File: config.mk
export PLATFORM = asap7
export DESIGN_NAME = comp_pipe
export DESIGN_NICKNAME = d
export VERILOG_FILES = /design/src/rtl/comp_pkg.sv /design/src/rtl/comp_lane.sv /design/src/rtl/comp_pipe.sv
export SDC_FILE = /design/constraint.sdc
export NUM_CORES = 1
export LEC_CHECK = 0
export ABC_AREA = 1
export BUFFER_PORTS_ARGS = -buffer_cell BUFx4_ASAP7_75t_R
export CAP_MARGIN = 10
export CELL_PAD_IN_SITES_DETAIL_PLACEMENT = 0
export CELL_PAD_IN_SITES_GLOBAL_PLACEMENT = 2
export CORE_MARGIN = 1
export CORE_UTILIZATION = 35
export CORNER = TC
export CTS_BUF_LIST = BUFx4_ASAP7_75t_R
export DETAILED_ROUTE_END_ITERATION = 12
export GPL_ROUTABILITY_DRIVEN = 0
export PLACE_DENSITY = 0.75
export SYNTH_ARGS = -nofsm -noshare
export SYNTH_HDL_FRONTEND = slang
export SYNTH_SLANG_ARGS = --single-unit
File: constraint.sdc
# times in ps, capacitances in fF
create_clock -name Clk -period 700 [get_ports Clk]
set_input_delay 35 -clock Clk [delete_from_list [all_inputs] [get_ports Clk]]
set_output_delay 35 -clock Clk [all_outputs]
set_load 0.5 [all_outputs]
File: src/rtl/comp_pkg.sv
// Shared defaults and lane-packing helpers for the comp_pipe comparator.
package comp_pkg;

    localparam int DEF_DATAWIDTH = 16;
    localparam int DEF_LANES     = 4;
    localparam int DEF_CNTWIDTH  = 16;
    localparam int DEF_BUSWIDTH  = DEF_LANES * DEF_DATAWIDTH;

    // Largest value eq_count can hold before it sticks.
    localparam logic [DEF_CNTWIDTH-1:0] DEF_EQ_SAT = {DEF_CNTWIDTH{1'b1}};

    // Lane i occupies bus bits [lane_lsb(i) +: width].
    function automatic int lane_lsb(input int lane, input int width);
        return lane * width;
    endfunction

endpackage

File: src/rtl/comp_lane.sv
// Combinational single-lane magnitude compare, signed or unsigned per mode.
module comp_lane #(
    parameter int DATAWIDTH = 16
) (
    input  logic [DATAWIDTH-1:0] a,
    input  logic [DATAWIDTH-1:0] b,
    input  logic                 signed_mode,
    output logic                 gt,
    output logic                 lt,
    output logic                 eq
);

    // One extra bit lets a single signed compare serve both modes:
    // sign-extend in signed mode, zero-extend in unsigned mode.
    logic signed [DATAWIDTH:0] a_x;
    logic signed [DATAWIDTH:0] b_x;

    assign a_x = {signed_mode & a[DATAWIDTH-1], a};
    assign b_x = {signed_mode & b[DATAWIDTH-1], b};

    assign gt = (a_x > b_x);
    assign lt = (a_x < b_x);
    assign eq = (a_x == b_x);

endmodule

File: src/rtl/comp_pipe.sv
// Two-stage multi-lane comparator with valid/ready flow control and a
// saturating counter of delivered all-lanes-equal results.
module comp_pipe
    import comp_pkg::*;
#(
    parameter int DATAWIDTH = DEF_DATAWIDTH,
    parameter int LANES     = DEF_LANES,
    parameter int CNTWIDTH  = DEF_CNTWIDTH
) (
    input  logic                       Clk,
    input  logic                       Rst,
    input  logic                       in_valid,
    output logic                       in_ready,
    input  logic [LANES*DATAWIDTH-1:0] a,
    input  logic [LANES*DATAWIDTH-1:0] b,
    input  logic                       signed_mode,
    output logic                       out_valid,
    input  logic                       out_ready,
    output logic [LANES-1:0]           gt,
    output logic [LANES-1:0]           lt,
    output logic [LANES-1:0]           eq,
    output logic                       all_eq,
    output logic                       any_gt,
    input  logic                       clr_cnt,
    output logic [CNTWIDTH-1:0]        eq_count
);

    localparam logic [CNTWIDTH-1:0] EQ_SAT = {CNTWIDTH{1'b1}};

    logic                       s1_en;
    logic                       s2_en;

    logic                       vld_p1;
    logic [LANES*DATAWIDTH-1:0] a_p1;
    logic [LANES*DATAWIDTH-1:0] b_p1;
    logic                       smode_p1;

    logic [LANES-1:0]           gt_c;
    logic [LANES-1:0]           lt_c;
    logic [LANES-1:0]           eq_c;

    logic                       vld_p2;
    logic [LANES-1:0]           gt_p2;
    logic [LANES-1:0]           lt_p2;
    logic [LANES-1:0]           eq_p2;
    logic                       all_eq_p2;
    logic                       any_gt_p2;

    logic [CNTWIDTH-1:0]        cnt;

    function automatic logic [CNTWIDTH-1:0] sat_inc(input logic [CNTWIDTH-1:0] v);
        return (v == EQ_SAT) ? v : v + CNTWIDTH'(1);
    endfunction

    // A stage may load when the stage after it will be free this edge.
    assign s2_en    = !vld_p2 || out_ready;
    assign s1_en    = s2_en || !vld_p1;
    assign in_ready = s1_en;

    // ---- stage 1: capture transaction ----
    always_ff @(posedge Clk or negedge Rst) begin
        if (!Rst) begin
            vld_p1 <= 1'b0;
        end else if (s1_en) begin
            vld_p1 <= in_valid;
        end
    end

    always_ff @(posedge Clk) begin
        if (s1_en && in_valid) begin
            a_p1     <= a;
            b_p1     <= b;
            smode_p1 <= signed_mode;
        end
    end

    for (genvar i = 0; i < LANES; i++) begin : g_lane
        comp_lane #(
            .DATAWIDTH(DATAWIDTH)
        ) u_lane (
            .a          (a_p1[lane_lsb(i, DATAWIDTH) +: DATAWIDTH]),
            .b          (b_p1[lane_lsb(i, DATAWIDTH) +: DATAWIDTH]),
            .signed_mode(smode_p1),
            .gt         (gt_c[i]),
            .lt         (lt_c[i]),
            .eq         (eq_c[i])
        );
    end

    // ---- stage 2: register compare results ----
    // Bubbles load all-zero flags so idle outputs stay clean.
    always_ff @(posedge Clk or negedge Rst) begin
        if (!Rst) begin
            vld_p2    <= 1'b0;
            gt_p2     <= '0;
            lt_p2     <= '0;
            eq_p2     <= '0;
            all_eq_p2 <= 1'b0;
            any_gt_p2 <= 1'b0;
        end else if (s2_en) begin
            vld_p2    <= vld_p1;
            gt_p2     <= vld_p1 ? gt_c : '0;
            lt_p2     <= vld_p1 ? lt_c : '0;
            eq_p2     <= vld_p1 ? eq_c : '0;
            all_eq_p2 <= vld_p1 && (&eq_c);
            any_gt_p2 <= vld_p1 && (|gt_c);
        end
    end

    // Clear has priority over a coincident increment.
    always_ff @(posedge Clk or negedge Rst) begin
        if (!Rst) begin
            cnt <= '0;
        end else if (clr_cnt) begin
            cnt <= '0;
        end else if (vld_p2 && out_ready && all_eq_p2) begin
            cnt <= sat_inc(cnt);
        end
    end

    assign out_valid = vld_p2;
    assign gt        = gt_p2;
    assign lt        = lt_p2;
    assign eq        = eq_p2;
    assign all_eq    = all_eq_p2;
    assign any_gt    = any_gt_p2;
    assign eq_count  = cnt;

endmodule

==> results of run 1 <==
-- layout make-up --
| cell class | count | area, µm² |
|---|---|---|
| Clock buffer | 20 | 2.04 |
| Clock inverter | 12 | 0.860 |
| Fill cell | 1916 | 198 |
| Inverter | 162 | 7.32 |
| Multi-Input combinational cell | 649 | 68.0 |
| Sequential cell | 161 | 49.7 |
| Tap cell | 140 | 4.08 |
| Tie cell | 32 | 1.40 |
| Timing Repair Buffer | 352 | 30.6 |
-- flip-flops by register name, summed over array words and instances, names as in the netlist --
signal,cells
a_p1,64
vld_p1,1
eq,4
smode_p1,1
gt,4
b_p1,64
any_gt,1
lt,4
eq_count,16
out_valid,1
all_eq,1
-- logic make-up after synthesis --
logic type / Yosys count / share of synthesized area
and+or+nand+nor: 358 / 0.279
AOI/OAI and AO/OA: 241 / 0.190
buffers and inverters: 208 / 0.0874
DFF: 161 / 0.385
xor gates and xnor gates: 33 / 0.0410
adders and majority gates: 17 / 0.0173
other: 1 / 0.000339
-- critical path, delay by kind of cell, from the launching register on --
kind,cells,cell delay [ps]
DFF,1,65
buffers and inverters,2,170
and+or+nand+nor,2,84
-- power by group through the flow --
stage	sequential (µW)	clock (µW)	combinational, µW
floorplan	334	0	192
global placement	337	0	236
detailed placement	338	0	236
CTS	328	161	254
global route	330	170	266
finish	328	156	251
-- through the flow --
step,std cells,worst slack [ps]
after floorplan,1050,358
after global placement,1314,306
after detailed placement,1314,303
after CTS,1527,251
after global routing,1528,233
final,1528,258
-- metal layers --
layer	global-route usage	share of wire	up-vias
M1	-	-	3956
M2	0.167	0.42	4858
M3	0.147	0.47	321
M4	0.0294	0.068	94
M5	0.0240	0.040	0
M6	0	0	0
M7	0	0	-
-- worst max path at each step --
stage                      startpoint           end  slack, ps  cells past startpoint
after floorplan           eq_count[0]   eq_count[2]        358                     11
after CTS                   out_valid      in_ready        251                      4
after global routing        out_valid      in_ready        233                      4
after global placement    eq_count[0]   eq_count[2]        306                     10
final                       out_valid      in_ready        258                      4
after detailed placement  eq_count[0]  eq_count[14]        303                     10
-- cells in the final DEF (no fill, tap or decap), types with 5 or more instances in the layout --
master | Yosys | layout
DFFASRHQNx1 | 32 | 32
AND2x2 | 17 | 17
INVx3 | 0 | 7
OA21x2 | 57 | 57
MAJx2 | 17 | 17
AND3x1 | 107 | 107
DFFHQNx1 | 129 | 129
AO21x1 | 105 | 105
BUFx2 | 38 | 182
NOR3x1 | 5 | 5
OAI21x1 | 39 | 39
INVx1 | 152 | 152
OR2x2 | 5 | 5
NOR3x2 | 5 | 5
AOI21x1 | 27 | 27
NOR2x1 | 62 | 62
XNOR2x2 | 23 | 23
NAND2x1 | 111 | 111
NAND3x1 | 25 | 25
TIEHIx1 | 1 | 32
XOR2x2 | 10 | 10
INVx2 | 9 | 12
NAND2x2 | 11 | 11
BUFx4 | 0 | 185
-- what timing repair did --
| action | 4_1_cts | 5_1_grt |
|---|---|---|
| setup endpoints to repair | 0 | 0 |
| endpoints found under the hold margin | 163 | 1 |
| hold buffers | 181 | 1 |
==> impl_metrics.toml, run 1 <==
[timing]
setup_viol = 0
tns_ps = 0
slew_headroom = 0.260
tightestPinTransition_ps = 237
hold_ws_ps = 8.32
finalHoldViolCount = 0
timing.final.crit_share = 0.632
fmax_mhz = 2260
drv_slew = 0
rsz0062_at_grt = "no"
fin_skew_ps = 5.18
min_period_ps = 442

[flow_run]
drv_cap = 0

[synthesis]
yosysMostFrequentCell = "INVx1"
synthDistinctLibCells = 39
ys_seq_area_frac = 0.385
synth_common_cells = "152 x INVx1, 129 x DFFHQNx1, 111 x NAND2x1"
synth_top_area_frac = 0.291
synth_ff_type = "DFFHQNx1"
ys_top_cells_by_area = "DFFHQNx1 29%, DFFASRHQNx1 9.4%, NAND2x1 7.5%"
netlist_instances = 1019
async_flop_share = 0.199
synth_seq_cells = 161
syn_area_per_cell_um2 = 0.127
synth_area_leader_cell = "DFFHQNx1"
synth_warnings = 1
syn_area_um2 = 129

[clock_network]
cts_tree = "done"
clk_latency_ps = 78
clk_pin_slew_worst_paths_ps = 25
postCtsSetupRepairBufs = 0
cts_made_buffers = 17
post_cts_resized = 0
max-clock-path-buffers = 2
cts_root_buffer = "BUFx4"
clkSinkCount = 161
htree_levels = 4

[global_routing]
grt_pass1_wl_um = 4400
grt-ovfl-total = 0
grt_max_degree = 105
grt_pass1_vias = 9182
grtUsageTotal = 0.0751

[run_status]
outcome = "complete, no violations"

[layout]
final_util = 0.453
area_growth_pct = 27.1
nets = 1509
antenna-diode-count = 0
final_cell_area_um2 = 164
drive_gt1_frac = 0.394

[place]
port_buffers = 165
hpwlAfterDp_um = 1940
placed_area_um2 = 148

[routing]
routed_wl_um = 2700
wire_per_inst_um = 1.77
antenna_left = 0
drtIter0Drc = 124
m3_length_um = 1270
wl_m4_um = 184
vias = 9229
via_per_inst = 6.04
wl_m2_um = 1130
drcViolationCount = 0
dr.pass1.iters = 3

[setup_path]
r2r-end = "eq_count[13]"
reg2regPathDepth = 10
slowest_stage = "BUFx3"
slowest_delay_ps = 108
path_class = "flip-flop to output port"
critPathMaxFanout = 81
cp-end-kind = "output port"
startpoint_type = "flip-flop"
arrival_ps = 407
crit_required_ps = 665
worstReg2RegStart = "eq_count[0]"
critical_path.cell_chain = "NOR2x1 -> NAND2x1 -> BUFx3 -> BUFx4"
r2r_slack_ps = 304

[power_and_ir_drop]
power_uw = 735
p_clk_frac = 0.213
ir_drop_uv = 1600
p_sw_frac = 0.331
power.net_switching_uw = 243
p_int_uw = 491
power.leakage_uw = 0.131
power_frac_seq = 0.446
cellPowerDensity_nw_per_um2 = 4480
combinationalPowerShare = 0.341

[floorplan]
ios = 166
core_um2 = 362
start_util = 0.356
die_area_um2 = 450
die_h_um = 21.2
die_width_um = 21.2
rows = 70

[min_path]
hold_depth = 4
hp-class = "input pin to flip-flop"
worstHoldEndpoint = "out_valid"
hp-start = "out_ready"
No activity file was read; power rests on OpenSTA's default activity.
==> inputs of run 2 (changes only) <==
- clock period: 700 -> 462 ps (I/O delays scaled with it)
==> run 2 against run 1 <==
Effect of this change:
- first-iteration DRC count grew 47%
- non-clock buffer count grew 109
- sequential share of layout area shrank 1.4 points
- sequential power grew 51%
- via count grew 5.7%
- hold slack lost 0.62 ps
- clock power grew 49%
- critical endpoint unchanged
- highest routed layer unchanged
==> impl_metrics.toml, run 2 (same netlist as run 1, synthesis figures left out) <==
[run_status]
outcome = "complete, no violations"

[timing]
slew_headroom = 0.517
setup_viol = 0
tns_ps = 0
finalHoldViolCount = 0
fmax_mhz = 2610
fin_ws_ps = 79.1
timing.final.crit_share = 0.829
tightestPinTransition_ps = 155
rsz0062_at_grt = "no"
fin_skew_ps = 6.35
drv_slew = 0
min_period_ps = 383

[setup_path]
r2r_slack_ps = 88
critical_path_buf_inv_count = 2
critPathMaxFanout = 81
path_depth = 4
crit_family = "buffers and inverters"
slowest_delay_ps = 64
path_class = "flip-flop to output port"
critical_path.cell_chain = "NOR2x1 -> NAND2x1 -> BUFx6f -> BUFx4"
worstReg2RegStart = "eq_count[0]"
reg2regPathDepth = 11
r2r-end = "eq_count[13]"
startpoint_type = "flip-flop"
slowest_stage = "DFFASRHQNx1"
crit_required_ps = 439
arrival_ps = 360
cp-end-kind = "output port"
crit_path_start = "out_valid"
endpoint = "in_ready"

[power_and_ir_drop]
combinationalPowerShare = 0.351
ir_drop_uv = 1930
cellPowerDensity_nw_per_um2 = 6520
p_clk_frac = 0.207
power.net_switching_uw = 371
power.leakage_uw = 0.139
p_int_uw = 752
power_frac_seq = 0.442
p_sw_frac = 0.330

[global_routing]
grt_pass1_wl_um = 4480
grt_max_degree = 82
grtUsageTotal = 0.0759
grt-ovfl-total = 0
grt_pass1_vias = 9580

[min_path]
hold_depth = 4
hp-class = "input pin to flip-flop"

[floorplan]
die_h_um = 21.2
die_area_um2 = 450
ios = 166
die_width_um = 21.2
core_um2 = 362
start_util = 0.356
rows = 70

[clock_network]
clk_pin_slew_worst_paths_ps = 27
clkSinkCount = 161
hold_buffers = 262
postCtsSetupRepairBufs = 0
clk_latency_ps = 78
post_cts_resized = 0
cts_tree = "done"
max-clock-path-buffers = 2
cts_made_buffers = 17
htree_levels = 4
cts_root_buffer = "BUFx4"

[routing]
routed_wl_um = 2730
drcViolationCount = 0
antenna_left = 0
vias = 9752
drtIter0Drc = 182
wire_per_inst_um = 1.67
via_per_inst = 5.96
dr.pass1.iters = 3

[layout]
mostFrequentLayoutCell = "BUFx2"
area_growth_pct = 33.5
drive_gt1_frac = 0.438
nets = 1618
layout_common_cells = "288 x BUFx2, 184 x BUFx4, 152 x INVx1"
antenna-diode-count = 0

[place]
place_ws_ps = 93.9
hpwlAfterDp_um = 1940
port_buffers = 165

[flow_run]
drv_cap = 0
==> run 2: worst min-delay path, stage by stage <==
cell and delay (ps):
BUFx2 15, BUFx4 24, BUFx2 18, OA21x2 22
==> run 2: metrics by stage <==
stage | instance area, µm² | hold slack [ps] | power [µW] | cells | utilization
after floorplan | 130 | 1.94 | 797 | 1050 | -
after global placement | 148 | 40.7 | 868 | 1317 | 0.410
after detailed placement | 148 | 40.9 | 869 | 1317 | 0.410
after CTS | 170 | 0.197 | 1130 | 1610 | 0.470
after global routing | 172 | 0.0464 | 1170 | 1636 | 0.475
final | 172 | 7.70 | 1120 | 1636 | 0.475
==> run 2: how the worst min path moves through the flow <==
stage / start / endpoint
2_1_floorplan: Rst / all_eq
3_3_place_gp: Rst / eq_count[9]
3_5_place_dp: Rst / eq_count[9]
4_1_cts: b[62] / b_p1[62]
5_1_grt: a[40] / a_p1[40]
6_report: a[32] / a_p1[32]
==> run 2: metal layers <==
layer	global-route usage	up-vias	routed length (µm)
M7	0	-	0
M6	0	0	0
M5	0.0248	0	111
M4	0.0278	102	176
M3	0.150	304	1300
M2	0.168	5172	1150
M1	-	4174	-
==> run 2: area by class of cell <==
cell class / instances / area [µm²]
inverters: 162 / 7.32
clock inverters: 12 / 0.875
fillers: 1956 / 190
well taps: 140 / 4.08
multi-input cells: 649 / 68.0
repair buffers: 461 / 38.9
clock buffers: 19 / 1.94
flip-flops and latches: 161 / 49.7
tie cells: 32 / 1.40
==> run 2: power groups by stage <==
stage | Combinational (µW) | Clock, µW | Sequential, µW
5_1_grt | 419 | 252 | 500
3_3_place_gp | 357 | 0 | 511
6_report | 395 | 232 | 496
4_1_cts | 396 | 240 | 497
3_5_place_dp | 358 | 0 | 511
2_1_floorplan | 290 | 0 | 506
==> inputs of run 3 (changes only) <==
- ABC_AREA: 1 -> 0
- PLACE_DENSITY: 0.75 -> 0.76
- clock period: 462 -> 370 ps (I/O delays scaled with it)
==> run 3 against run 2 <==
Effect of this change:
- hold slack improved by 3.1 ps
- non-clock buffer count up 123
- register-to-register slack worse by 80 ps
- sequential share of layout area is 1.1 points higher
- critical path depth is 4 higher
- largest cell class unchanged
- largest power group unchanged
==> impl_metrics.toml, run 3 <==
[run_status]
outcome = "complete, no violations"

[floorplan]
die_area_um2 = 396
die_h_um = 19.9
start_util = 0.353
rows = 66
core_um2 = 319
ios = 166
die_width_um = 19.9

[layout]
final_cell_area_um2 = 166
nets = 1569
layout_common_cells = "400 x BUFx2, 182 x BUFx4, 141 x AO21x1"
seq_area_um2 = 49.7
mostFrequentLayoutCell = "BUFx2"
antenna-diode-count = 0
final_util = 0.521
multi_input_area_um2 = 55.5
fillCellCount = 1779
area_growth_pct = 47.9
drive_gt1_frac = 0.513

[timing]
finalHoldViolCount = 0
tightestPinTransition_ps = 147
min_period_ps = 362
drv_slew = 0
timing.final.crit_share = 0.978
rsz0062_at_grt = "yes"
tns_ps = 0
hold_ws_ps = 10.8
fin_skew_ps = 6.18
setup_viol = 0
slew_headroom = 0.539
fmax_mhz = 2760

[routing]
wire_per_inst_um = 1.48
via_per_inst = 5.64
routed_wl_um = 2340
antenna_left = 0
drtIter0Drc = 197
vias = 8906
drcViolationCount = 0
dr.pass1.iters = 2

[setup_path]
startpoint_type = "flip-flop"
slowest_delay_ps = 63
slowest_stage = "DFFASRHQNx1"
path_class = "flip-flop to flip-flop"
crit_top_cell = "OR5x1"
arrival_ps = 421
crit_required_ps = 429
cp-end-kind = "flip-flop"
reg2regPathDepth = 8
critical_path.cell_chain = "OR5x1 -> OR5x1 -> OR5x1 -> NAND2x2 -> OR3x2 -> OR2x6 -> XNOR2x1 -> AND2x4"
critPathMaxFanout = 6

[clock_network]
max-clock-path-buffers = 2
clk_pin_slew_worst_paths_ps = 28
post_cts_resized = 0
clkSinkCount = 161
cts_tree = "done"
clk_latency_ps = 78
cts_root_buffer = "BUFx4"
htree_levels = 4
cts_made_buffers = 17

[min_path]
hold_depth = 5
hp-class = "input pin to flip-flop"

[global_routing]
grt_pass1_wl_um = 3710
grtUsageTotal = 0.0730
grt_pass1_vias = 8329
grt-ovfl-total = 0
grt_max_degree = 75

[synthesis]
synth_seq_cells = 161
synth_ff_type = "DFFHQNx1"
synth_top_area_frac = 0.335
netlist_instances = 835
synth_area_leader_cell = "DFFHQNx1"
ys_seq_area_frac = 0.443
async_flop_share = 0.199
syn_area_um2 = 112
yosysMostFrequentCell = "AO21x1"
synth_common_cells = "141 x AO21x1, 139 x NOR2x1, 129 x DFFHQNx1"
ys_top_cells_by_area = "DFFHQNx1 34%, AO21x1 11%, NOR2x1 11%"
synthDistinctLibCells = 39
synth_warnings = 1
syn_area_per_cell_um2 = 0.134

[flow_run]
drv_cap = 0

[place]
hpwlAfterDp_um = 1650
port_buffers = 165
placed_area_um2 = 133

[power_and_ir_drop]
cellPowerDensity_nw_per_um2 = 8610
ir_drop_uv = 2270
power.leakage_uw = 0.137
power_uw = 1430
## run 3: cell types whose count changed after synthesis, moves of 36 or more
cell | previous run | this run
AND3x1 | 107 | 15
NAND2x1 | 111 | 24
NOR2x1 | 62 | 139
INVx1 | 152 | 102
OA21x2 | 57 | 8
AO21x1 | 105 | 141
## run 3: logic make-up (layout without fill, tap and decap cells)
family,Yosys count,after routing,synth area share
compound gates,223,223,0.207
xor+xnor,50,50,0.0715
fa+ha+maj,10,10,0.0117
buf+inv,136,716,0.0618
flops,161,161,0.443
other cells,1,32,0.000390
simple gates,254,254,0.205
## run 3: power breakdown
part	switching, µW	total [µW]	internal [µW]
clock	196	295	99.5
combinational	177	492	315
sequential	73.4	643	570
total	446	1430	984
## run 3: repair_timing
action | CTS | global route
setup endpoints to repair | 1 | 1
hold endpoints to repair | 179 | 61
setup buffers | 3 | 3
hold buffers | 238 | 162
pin swaps | 1 | 4
## run 3: per-layer routing
metal  part of all wire  global-route usage  up-vias  routed length, µm
M1                    -                   -     3929                  -
M2                 0.43               0.164     4616               1000
M3                 0.46               0.138      264               1070
M4                0.075              0.0344       97                175
M5                0.039              0.0227        0                 92
M6                    0                   0        0                  0
M7                    0                   0        -                  0
## run 3: path summary, 6_finish.rpt
path                                  start           end  slack [ps]
min in group asynchronous               Rst   eq_count[5]          15
worst max-delay path            eq_count[4]  eq_count[11]           8
worst min register to register        lt[3]         lt[3]          56
max in group asynchronous               Rst         lt[3]         317
worst min-delay path              out_ready        vld_p1          11
worst max register to register  eq_count[4]  eq_count[11]           8
## run 3: critical path, delay by kind of cell, from the launching register on
| family | cells | cell delay [ps] |
|---|---|---|
| DFF | 1 | 63 |
| xor gates and xnor gates | 1 | 22 |
| and+or+nand+nor | 7 | 257 |
## run 3: cell type report
class                      instances  area share
sequential                       161       0.300
inverter                         102      0.0269
multi-input combinational        537       0.335
tap                              132      0.0232
clock inverter                    13     0.00808
tie                               32     0.00843
timing repair buffer             584       0.289
clock buffer                      17      0.0104
## run 3: metrics by stage
stage | std cells | worst slack, ps
2_1_floorplan | 866 | -3.32
3_3_place_gp | 1142 | 7.28
3_5_place_dp | 1142 | 5.66
4_1_cts | 1413 | 7.59
5_1_grt | 1578 | -0.951
6_report | 1578 | 8.27
